`config.mk`:
```
export PLATFORM = ihp-sg13g2
export DESIGN_NAME = mem_port_arbiter
export DESIGN_NICKNAME = d
export VERILOG_FILES = /design/src/rtl/mem_port_arbiter.sv
export SDC_FILE = /design/constraint.sdc
export NUM_CORES = 1
export LEC_CHECK = 0
export ABC_CLOCK_PERIOD_IN_PS = 3900
export BUFFER_PORTS_ARGS = -buffer_cell sg13g2_buf_2
export CORE_MARGIN = 22
export CORE_UTILIZATION = 54
export CTS_CLUSTER_DIAMETER = 50
export DETAILED_ROUTE_END_ITERATION = 10
export MAX_ROUTING_LAYER = Metal4
export PLACE_DENSITY = 0.87
export SLEW_MARGIN = 20
export SYNTH_ARGS = -nofsm -noshare
export SYNTH_HDL_FRONTEND = slang
export SYNTH_SLANG_ARGS = --single-unit
```
`constraint.sdc`:
```
create_clock -name CLK -period 3.9 [get_ports CLK]
set_input_delay 0.78 -clock CLK [delete_from_list [all_inputs] [get_ports CLK]]
set_output_delay 0.78 -clock CLK [all_outputs]
set_load 0.05 [all_outputs]
```
`src/rtl/mem_port_arbiter.sv`:
```
// mem_port_arbiter: two-port access controller for the 64 x 9 unified memory.
// Port 0 is the CPU, port 1 is the loader/debug port. Each granted request
// becomes a SETUP / STROBE / FINISH sequence that drives the memory's
// edge-triggered READ/WRITE strobes, followed by a one-cycle ACK to the winner.
// Optional build macro: MEM_ARB_ROUND_ROBIN_EN. When it is defined, tied
// requests are granted round-robin. When it is not defined, port 0 wins ties.
module mem_port_arbiter #(
    parameter int AW            = 6,
    parameter int DW            = 9,
    parameter int STROBE_CYCLES = 1
) (
    input  logic          CLK,
    input  logic          RESET,
    input  logic          REQ0,
    input  logic          WE0,
    input  logic [AW-1:0] A0,
    input  logic [DW-1:0] WDATA0,
    output logic          ACK0,
    output logic [DW-1:0] RDATA0,
    input  logic          REQ1,
    input  logic          WE1,
    input  logic [AW-1:0] A1,
    input  logic [DW-1:0] WDATA1,
    output logic          ACK1,
    output logic [DW-1:0] RDATA1,
    output logic          BUSY,
    output logic          MEM_READ,
    output logic          MEM_WRITE,
    output logic [AW-1:0] MEM_A,
    output logic [DW-1:0] MEM_DATA,
    input  logic [DW-1:0] MEM_D
);

    localparam logic [1:0] IDLE   = 2'd0;
    localparam logic [1:0] SETUP  = 2'd1;
    localparam logic [1:0] STROBE = 2'd2;
    localparam logic [1:0] FINISH = 2'd3;

    // The counter reloads with the number of remaining strobe cycles minus one.
    localparam logic [3:0] CNT_INIT = 4'(STROBE_CYCLES - 1);

    logic [1:0] state;
    logic [3:0] cnt;
    logic       grant_port;
    logic       lat_we;
    logic       any_req;
    logic       winner;

`ifdef MEM_ARB_ROUND_ROBIN_EN
    logic       last_grant;

    // Pick the winner. A lone request always wins. A tie goes to the port that was not served last.
    always_comb begin
        any_req = REQ0 | REQ1;
        if (REQ0 && REQ1) begin
            winner = ~last_grant;
        end else begin
            winner = ~REQ0;
        end
    end

    // Remember which port was granted most recently. Reset points at port 1, so port 0 wins the first tie.
    always_ff @(posedge CLK or posedge RESET) begin
        if (RESET) begin
            last_grant <= 1'b1;
        end else if (state == IDLE && any_req) begin
            last_grant <= winner;
        end
    end
`else
    // Pick the winner with fixed priority: port 0 wins whenever it is requesting.
    always_comb begin
        any_req = REQ0 | REQ1;
        winner  = ~REQ0;
    end
`endif

    // Access sequencer: latch the winner, set up the address, pulse the strobe, then acknowledge.
    always_ff @(posedge CLK or posedge RESET) begin
        if (RESET) begin
            state      <= IDLE;
            cnt        <= 4'd0;
            grant_port <= 1'b0;
            lat_we     <= 1'b0;
            BUSY       <= 1'b0;
            MEM_READ   <= 1'b0;
            MEM_WRITE  <= 1'b0;
            MEM_A      <= '0;
            MEM_DATA   <= '0;
            ACK0       <= 1'b0;
            ACK1       <= 1'b0;
            RDATA0     <= '0;
            RDATA1     <= '0;
        end else begin
            ACK0 <= 1'b0;
            ACK1 <= 1'b0;
            case (state)
                IDLE: begin
                    if (any_req) begin
                        state      <= SETUP;
                        BUSY       <= 1'b1;
                        grant_port <= winner;
                        lat_we     <= winner ? WE1 : WE0;
                        MEM_A      <= winner ? A1 : A0;
                        MEM_DATA   <= winner ? WDATA1 : WDATA0;
                    end
                end
                SETUP: begin
                    state     <= STROBE;
                    cnt       <= CNT_INIT;
                    MEM_READ  <= ~lat_we;
                    MEM_WRITE <= lat_we;
                end
                STROBE: begin
                    if (cnt == 4'd0) begin
                        state     <= FINISH;
                        MEM_READ  <= 1'b0;
                        MEM_WRITE <= 1'b0;
                        ACK0      <= ~grant_port;
                        ACK1      <= grant_port;
                        if (!lat_we) begin
                            if (grant_port) begin
                                RDATA1 <= MEM_D;
                            end else begin
                                RDATA0 <= MEM_D;
                            end
                        end
                    end else begin
                        cnt <= cnt - 4'd1;
                    end
                end
                FINISH: begin
                    state <= IDLE;
                    BUSY  <= 1'b0;
                end
                default: begin
                    state <= IDLE;
                end
            endcase
        end
    end

endmodule

```
# Word level (Yosys, flattened, before mapping)
# Index checks and enable logic that the tools add are counted.
# op_classes
bitwise	4
reduce_logical	11
muxes	17
n_addsub	1
eq_ne	6
# op_table
operator	count
$reduce_and 2->1	5
$mux 9	1
$pmux 2 s4	1
$pmux 4 s2	1
$reduce_and 4->1	2
$mux 1	7
$mux 6	1
$ne 2x2->1 const B	3
$pmux 1 s2	3
$eq 2x2->1 const B	2
$logic_not 4->1	1
$mux 2	2
$mux 4	1
$reduce_bool 2->1	2
$sub 4x1->4 const B	1
$not 1->1	3
$eq 2x1->1 const B	1
$logic_not 2->1	1
$or 1x1->1	1
# word_totals
word_cells	52
out_inout_bits	38
regBits	46
inputBits	45

# Logic depth before layout (Yosys ltp)
# Gate-level depths: netlist (run 1).
# logic_depth
depth_word	3
mapped_depth	6
ltp_nobuf	3

# Worst setup path after synthesis (run 1)
# Ideal clock, no wire load.
# synth_timing
path_kind	input-to-reg
from	in REQ0
to	reg MEM_A[0]
n_path_buf	3
arrival_ns	1.345
setup_ns	0.123
path_slack_ns	2.431
stages	5
t_required_ns	3.777
path_cell_list	buf_4 o21ai_1 buf_4 buf_8 mux2_1
# synth_via
elab_chain_cells	2
elab_cells_between_ends	3
classes_between	mux: 1; bitwise: 1; reduce/logical: 1
# synth_lines
item	line_no	text
start, declared	14	input logic REQ0,
$or 1x1->1	73	any_req = REQ0 | REQ1;
$reduce_and 2->1 (no line)	n/a	
end signal, assigned	104	MEM_A <= winner ? A1 : A0;
end, declared	29	output logic [AW-1:0] MEM_A,
# Several ways; a longest one is shown, not always the timed one.
# A chain may end at the register's enable or synchronous reset.

==> results of run 1 <==
per-layer routing:
layer	wire length (um)	vias to the layer above
Metal4	163	0
Metal1	-	776
Metal3	3480	31
Metal2	3680	641
Metal5	0	-
worst max path at each step:
| stage | from | to | slack [ns] | cells after the start |
|---|---|---|---|---|
| after floorplan | RESET | ACK0 | 2.11 | 1 |
| after global placement | RESET | RDATA1[6] | 2.15 | 5 |
| after detailed placement | RESET | RDATA1[6] | 2.11 | 5 |
| after CTS | RESET | RDATA1[4] | 2.35 | 5 |
| after global routing | RESET | RDATA1[4] | 2.28 | 5 |
| final | RESET | RDATA0[5] | 2.36 | 5 |
synthesized netlist by cell type (all sizes together):
| cell | instances |
|---|---|
| nand3 | 3 |
| and2 | 4 |
| and3 | 1 |
| buf | 8 |
| nor3 | 1 |
| or3 | 2 |
| or2 | 2 |
| nand3b | 1 |
| mux2 | 50 |
| o21ai | 7 |
| inv | 3 |
| a21oi | 4 |
| a22oi | 2 |
| dfrbpq | 46 |
| nor2b | 3 |
| nand4 | 1 |
| nand2 | 7 |
| nor2 | 6 |
| and4 | 1 |
| nand2b | 1 |
logic make-up (layout without fill, tap and decap cells):
family / after synthesis / after routing / share of synthesized area
muxes: 50 / 50 / 0.240
DFF: 46 / 46 / 0.596
and+or+nand+nor: 33 / 33 / 0.0826
AOI/OAI and AO/OA: 13 / 13 / 0.0321
buffers and inverters: 11 / 110 / 0.0490
registers in the layout (all words and copies together), names as in the netlist:
| signal | cells |
|---|---|
| MEM_DATA | 9 |
| RDATA0 | 9 |
| RDATA1 | 9 |
| MEM_A | 6 |
| cnt | 4 |
| state | 2 |
| ACK0 | 1 |
| ACK1 | 1 |
| BUSY | 1 |
| MEM_READ | 1 |
| MEM_WRITE | 1 |
| grant_port | 1 |
| lat_we | 1 |
power by group:
| group | switching (mW) | total [mW] | internal [mW] |
|---|---|---|---|
| Sequential | 0.0745 | 1.01 | 0.932 |
| Clock | 0.0960 | 0.182 | 0.0862 |
| Combinational | 0.492 | 0.782 | 0.290 |
layout by cell type (no fill, tap or decap):
| cell type | instances |
|---|---|
| and2_1 | 4 |
| nand2b_1 | 1 |
| inv_1 | 5 |
| mux2_1 | 50 |
| or2_1 | 2 |
| a21oi_1 | 4 |
| and3_1 | 1 |
| buf_2 | 82 |
| nor2b_1 | 2 |
| nand3b_1 | 1 |
| nand4_1 | 1 |
| buf_1 | 14 |
| nand2_1 | 7 |
| nor2_1 | 3 |
| nand3_1 | 3 |
| and4_1 | 1 |
| o21ai_1 | 7 |
| nor3_1 | 1 |
| nor2b_2 | 1 |
| nor2_2 | 3 |
| buf_4 | 9 |
| dfrbpq_1 | 46 |
| a22oi_1 | 2 |
| or3_1 | 2 |
critical path, cell delays in order:
cell and delay (ns):
buf_2 0.06, inv_1 0.09, buf_1 0.20, buf_1 0.23
buf_1 0.24
stage by stage:
step                      power [mW]  setup WS (ns)  instance area, um^2
after global routing            2.05           2.28                 4600
after detailed placement        1.80           2.11                 4460
after global placement          1.79           2.15                 4460
after CTS                       1.99           2.35                 4600
after floorplan                 1.61           2.11                 3780
final                           1.97           2.36                 4600
final cells by class:
type / instances / area (um^2)
multi-input combinational: 96 / 1340
timing repair buffer: 96 / 846
fill: 297 / 2030
clock inverter: 2 / 10.9
inverter: 3 / 16.3
sequential: 46 / 2250
clock buffer: 9 / 131
==> results.cfg, run 1 <==
[die]
nWellTaps = 0
fp.dieH_um = 128
rows = 21
die-width_um = 128
io_pins = 83
core_mm2 = 0.00663
initial_core_util = 0.570
die_area_mm2 = 0.0163

[detailed_routing]
vias = 1448
drc = 0
wire_per_inst_um = 29.0
drt-total-wl_mm = 7.32
viasPerCell = 5.75
antenna_left = 0
drtIter0Drc = 83
dr.pass1.iters = 4

[yosys]
synth_top_area_share = 0.596
synthTopCellsByArea = dfrbpq_1, mux2_1, buf_8
ys_seq_elements = 46
synth_warnings = 1
synth_top_area_cell = dfrbpq_1
synth_nets = 198
netlist-cell-type-count = 25
syn_inst = 153
avgSynthCellArea_um2 = 24.7
syn_area_mm2 = 0.00378
seq_area_frac_synth = 0.596

[timing]
final_hold_viol_count = 0
slew_headroom = 0.892
fin_worst_hold_slack_ns = 0.296
fin_crit_sh = 0.396
layout_min_cycle_time_ns = 1.54
fmax_mhz = 647
clock_skew_ns = 0.00367
rsz0062_at_grt = no
worstMarginPinSlew_ns = 0.272
setup_viol = 0
setup_tns_ns = 0
drv_fanout = 0
slew_violations = 0

[worst_setup_path]
r2r_start = state[1]
start_kind = primary input
arrival_ns = 1.59
crit_path_max_fanout = 8
path_class = primary input to async pin
rrSetupSlack_ns = 2.73
required_ns = 3.95
ff2ff_path_depth = 4
rr_endpoint = RDATA1[0]
end_kind = async pin

[global_route]
overflow = 0
track_usage = 0.0872
grt_pass1_wl_mm = 10.8
grt_max_degree = 9
use_metal3 = 0.102
antenna_found_initial = 0
grt_pass1_vias = 1563
grt_use_metal2 = 0.154
top_usage_layer = Metal2
grtUsagemetal4 = 0

[run_status]
status = completed

[clock_tree]
cts_made_buffers = 9
cts_tree = built
htreeDepth = 3
post-cts-setup-buffers = 0
cts_resized = 0
clock_path_buffers = 2
clk_transition_reported_paths_ns = 0.04
cts.sinks = 46
hold_buffers = 0
root_buffer = buf_4
insertion_delay_ns = 0.22

[power]
vdd_drop_max_mv = 3.38
power_density_mw_per_mm2 = 429
leakage_nw = 161

[min_path]
hold_class = flip-flop to flip-flop
hold_path_startpoint = MEM_WRITE
min_to = MEM_WRITE
whs_path_depth = 2

[placement]
placed_cells = 241
port_buffers = 82
dp_hpwl_mm = 6.07
routabilityCongestion = 0.737

[layout]
final_util = 0.693
nets = 297
drive_above_1_share = 0.377
area_growth_syn_to_layout_pct = 21.7
insertedDiodeCount = 0
final_cell_count_no_fill = 252

[job]
max-cap-violations = 0
(Power assumes the default switching activity.)
==> run 2, diff against run 1 <==
--- a/config.mk
+++ b/config.mk
@@ -5,14 +5,14 @@
 export SDC_FILE = /design/constraint.sdc
 export NUM_CORES = 1
 export LEC_CHECK = 0
-export ABC_CLOCK_PERIOD_IN_PS = 3900
+export ABC_CLOCK_PERIOD_IN_PS = 1600
 export BUFFER_PORTS_ARGS = -buffer_cell sg13g2_buf_2
 export CORE_MARGIN = 22
-export CORE_UTILIZATION = 54
+export CORE_UTILIZATION = 50
 export CTS_CLUSTER_DIAMETER = 50
 export DETAILED_ROUTE_END_ITERATION = 10
 export MAX_ROUTING_LAYER = Metal4
-export PLACE_DENSITY = 0.87
+export PLACE_DENSITY = 0.81
 export SLEW_MARGIN = 20
 export SYNTH_ARGS = -nofsm -noshare
 export SYNTH_HDL_FRONTEND = slang
==> constraint.sdc (replaced) <==
create_clock -name CLK -period 1.6 [get_ports CLK]
set_input_delay 0.32 -clock CLK [delete_from_list [all_inputs] [get_ports CLK]]
set_output_delay 0.32 -clock CLK [all_outputs]
set_load 0.05 [all_outputs]
==> run 2 against run 1 <==
Total power up 140%. Cell count up 1.2%. Critical endpoint is now RDATA0[8]. Wire length down 1.8%. Sequential cell count unchanged. Clock-buffer cell count unchanged. Final area up 0.63%. Via count down 2.2%. Die area up 5.2%. Clock power up 140%. Clock skew about the same. Combinational power up 140%.
==> results.cfg, run 2 (synthesized netlist as in run 1, its figures left out) <==
[run_status]
status = completed

[timing]
fmax_mhz = 894
fin_crit_sh = 0.699
setup_viol = 0
rsz0062_at_grt = no
worstMarginPinSlew_ns = 0.230
layout_min_cycle_time_ns = 1.12
fin_worst_hold_slack_ns = 0.286
slew_headroom = 0.908
setup_tns_ns = 0
setup_ws_ns = 0.482
slew_violations = 0
drv_fanout = 0
final_hold_viol_count = 0
clock_skew_ns = 0.00341

[detailed_routing]
metal2_length_mm = 3.59
drtIter0Drc = 55
top_layer = Metal4
antenna_left = 0
wire_per_inst_um = 28.2
drt-total-wl_mm = 7.19
drc = 0
dr_wl_metal3_mm = 3.57
dr.pass1.iters = 4
routed-wl-metal4_um = 26
vias = 1416
viasPerCell = 5.55

[power]
power_density_mw_per_mm2 = 1040
vdd_drop_max_mv = 5.73
leakage_nw = 194
total_power_mw = 4.79

[layout]
largestRegisters = MEM_DATA (9), RDATA0 (9), RDATA1 (9)
final_util = 0.644
area_growth_syn_to_layout_pct = 22.4
final_cell_count_no_fill = 255
drive_above_1_share = 0.376
insertedDiodeCount = 0
n_fill_cell = 342
fin_area_mm2 = 0.00463
layout_commonest_cell = buf_2
mostFrequentLayoutCells = buf_2, mux2_1, dfrbpq_1, buf_1, buf_4
nets = 300

[min_path]
whs_path_depth = 3
hold_path_startpoint = REQ1
min_to = grant_port
hold_class = primary input to flip-flop

[clock_tree]
clk_transition_reported_paths_ns = 0.04
root_buffer = buf_4
cts_tree = built
insertion_delay_ns = 0.23
post-cts-setup-buffers = 0
cts.sinks = 46
htreeDepth = 3
cts_made_buffers = 9
clock_path_buffers = 2
hold_buffers = 0
cts_resized = 0

[job]
max-cap-violations = 0

[global_route]
overflow = 0
grt_pass1_wl_mm = 10.9
grt_max_degree = 9
antenna_found_initial = 0
grt_pass1_vias = 1620
track_usage = 0.0823

[worst_setup_path]
crit_path_max_fanout = 8
start_kind = flip-flop
rr_endpoint = RDATA0[8]
end_kind = flip-flop
r2r_start = state[1]
ff2ff_path_depth = 4
required_ns = 1.71
path_class = flip-flop to flip-flop
rrSetupSlack_ns = 0.48
arrival_ns = 1.23

[placement]
routabilityCongestion = 0.741
dp_hpwl_mm = 6.02
place_area_mm2 = 0.00449
placed_cells = 244
pre_cts_ws_ns = 0.491
port_buffers = 82

[die]
initial_core_util = 0.526
die_area_mm2 = 0.0171
nWellTaps = 0
io_pins = 83
fp.dieH_um = 131
core_mm2 = 0.00719
die-width_um = 131
rows = 22
## run 2: power by group
| part | switching [mW] | internal (mW) |
|---|---|---|
| registers | 0.177 | 2.27 |
| clock network | 0.232 | 0.210 |
| logic | 1.19 | 0.713 |
## run 2: metal layers
metal / track usage / vias up
Metal5: - / -
Metal2: 0.140 / 628
Metal1: - / 778
Metal3: 0.101 / 10
Metal4: 0 / 0
## run 2: final cells by class
cell class                 instances  area, um^2  share of cell area
clock buffer                       9         131              0.0282
timing repair buffer              99         875               0.189
inverter                           3        16.3             0.00353
sequential                        46        2250               0.487
clock inverter                     2        10.9             0.00235
multi-input combinational         96        1340               0.290
## run 2: worst max-delay path: stages (launching register included)
cell and delay [ns]:
dfrbpq_1 0.21, nor2b_2 0.17, and4_1 0.18, buf_1 0.22
mux2_1 0.22
## run 2: worst max path at each step
stage                   from         to  cells after the start
floorplan              RESET       ACK0                      1
global placement    state[1]  RDATA0[8]                      4
detailed placement  state[1]  RDATA1[6]                      4
CTS                 state[1]  RDATA0[8]                      4
global route          cnt[0]  RDATA1[6]                      4
finish              state[1]  RDATA0[8]                      4
==> run 3, diff against run 2 <==
--- a/config.mk
+++ b/config.mk
@@ -5,14 +5,14 @@
 export SDC_FILE = /design/constraint.sdc
 export NUM_CORES = 1
 export LEC_CHECK = 0
-export ABC_CLOCK_PERIOD_IN_PS = 1600
+export ABC_CLOCK_PERIOD_IN_PS = 1000
 export BUFFER_PORTS_ARGS = -buffer_cell sg13g2_buf_2
 export CORE_MARGIN = 22
-export CORE_UTILIZATION = 50
+export CORE_UTILIZATION = 45
 export CTS_CLUSTER_DIAMETER = 50
 export DETAILED_ROUTE_END_ITERATION = 10
 export MAX_ROUTING_LAYER = Metal4
-export PLACE_DENSITY = 0.81
+export PLACE_DENSITY = 0.77
 export SLEW_MARGIN = 20
 export SYNTH_ARGS = -nofsm -noshare
 export SYNTH_HDL_FRONTEND = slang
==> constraint.sdc (replaced) <==
create_clock -name CLK -period 1 [get_ports CLK]
set_input_delay 0.2 -clock CLK [delete_from_list [all_inputs] [get_ports CLK]]
set_output_delay 0.2 -clock CLK [all_outputs]
set_load 0.05 [all_outputs]
==> run 3 against run 2 <==
Final area is 3.5% higher. Global-route usage decreased by 0.30 points. Via count rose by 3.2%. Utilization is 6.5 points lower. Combinational power grew 67%. Critical path depth is the same. Sequential share of layout area down 1.6 points. Sequential power rose by 60%. Non-clock buffer count rose by 10. Hold slack got worse by 0.12 ns. Largest power group unchanged. Die area rose by 7.3%.
==> results.cfg, run 3 (synthesized netlist as in run 1, its figures left out) <==
[placement]
dp_hpwl_mm = 6.26
placed_cells = 254
port_buffers = 82
place_area_mm2 = 0.00464
routabilityCongestion = 0.712
pre_cts_ws_ns = 0.0546

[layout]
fin_area_mm2 = 0.00479
drive_above_1_share = 0.400
mostFrequentLayoutCells = buf_2, mux2_1, dfrbpq_1, buf_1, buf_4
largestRegisters = MEM_DATA (9), RDATA0 (9), RDATA1 (9)
layout_commonest_cell = buf_2
nets = 310
final_cell_count_no_fill = 265
area_growth_syn_to_layout_pct = 26.6
insertedDiodeCount = 0

[power]
seq_power_share = 0.502
power_density_mw_per_mm2 = 1630
swShare = 0.331
p_switching_mw = 2.59
total_power_mw = 7.81
vdd_drop_max_mv = 12.6
power.share.combinational = 0.406
p_int_mw = 5.22
clkPwrFrac = 0.092
leakage_nw = 254

[global_route]
grt_max_degree = 9
top_usage_layer = Metal2
overflow = 0
grt_pass1_vias = 1619
grt_use_metal2 = 0.130
use_metal3 = 0.100
track_usage = 0.0792
antenna_found_initial = 0
grt_pass1_wl_mm = 10.9
grtUsagemetal4 = 0

[timing]
setup_ws_ns = 0.0688
worstMarginPinSlew_ns = 0.167
fin_crit_sh = 0.931
final_hold_viol_count = 0
clock_skew_ns = 0.00395
drv_fanout = 0
setup_viol = 0
slew_violations = 0
fmax_mhz = 1070
slew_headroom = 0.933
setup_tns_ns = 0
layout_min_cycle_time_ns = 0.931
rsz0062_at_grt = no

[detailed_routing]
dr.pass1.iters = 4
antenna_left = 0
drtIter0Drc = 72
vias = 1462
drc = 0
wire_per_inst_um = 28.3
viasPerCell = 5.52
drt-total-wl_mm = 7.51

[die]
rows = 24
initial_core_util = 0.457
nWellTaps = 0
fp.dieH_um = 136
die-width_um = 136
die_area_mm2 = 0.0184
io_pins = 83
core_mm2 = 0.00827

[clock_tree]
clock_path_buffers = 2
cts_made_buffers = 9
insertion_delay_ns = 0.23
clk_transition_reported_paths_ns = 0.04
post-cts-setup-buffers = 0
cts.sinks = 46
hold_buffers = 0
htreeDepth = 3
root_buffer = buf_4
cts_tree = built
cts_resized = 0

[worst_setup_path]
start_kind = flip-flop
crit_path_max_fanout = 5
required_ns = 1.11
path_class = flip-flop to flip-flop
rrSetupSlack_ns = 0.07
r2r_start = cnt[3]
endpoint = RDATA0[8]
ff2ff_path_depth = 4
startpoint = cnt[3]
crit_path_max_incr_delay_ns = 0.22
arrival_ns = 1.04
rr_endpoint = RDATA0[8]
crit_chain = nor2_2 > and4_1 > buf_1 > mux2_1
end_kind = flip-flop
cpMaxStageDelayCell = dfrbpq_1

[min_path]
hold_class = primary input to flip-flop

[run_status]
status = completed

[job]
max-cap-violations = 0
run 3: power groups by stage:
stage               registers, mW  clock network, mW  logic [mW]
CTS                          3.94              0.748        3.21
detailed placement           3.96                  0        3.21
global route                 3.99              0.809        3.34
floorplan                    5.12                  0        1.18
global placement             3.95                  0        3.17
finish                       3.92              0.720        3.17
run 3: worst max-delay path, delay by kind of cell (launching register included):
family	cells	cell delay [ns]
buffers and inverters	1	0.11
DFF	1	0.22
muxes	1	0.16
and+or+nand+nor	2	0.33
run 3: area by class of cell:
cell class                 instances  area, um^2
multi-input combinational         96        1340
sequential                        46        2250
inverter                           3        18.1
fill                             418        3490
clock inverter                     2        10.9
timing repair buffer             109        1030
clock buffer                       9         131
run 3: stage by stage:
step	utilization	hold WS [ns]
5_1_grt	0.579	0.150
2_1_floorplan	-	0.265
3_5_place_dp	0.561	0.294
6_report	0.579	0.171
4_1_cts	0.578	0.161
3_3_place_gp	0.561	0.287
run 3: how the worst min path moves through the flow:
| stage | slack [ns] | start | endpoint | cells after the start |
|---|---|---|---|---|
| after floorplan | 0.26 | grant_port | ACK0 | 1 |
| after global placement | 0.29 | MEM_READ | MEM_READ | 2 |
| after detailed placement | 0.29 | MEM_WRITE | MEM_WRITE | 2 |
| after CTS | 0.16 | MEM_D[3] | RDATA0[3] | 2 |
| after global routing | 0.15 | MEM_D[7] | RDATA0[7] | 2 |
| final | 0.17 | MEM_D[2] | RDATA0[2] | 2 |
run 3: layer usage:
metal,routed length [um],part of all wire
Metal2,3650,0.49
Metal4,41,0.0055
Metal5,0,0
Metal3,3820,0.51
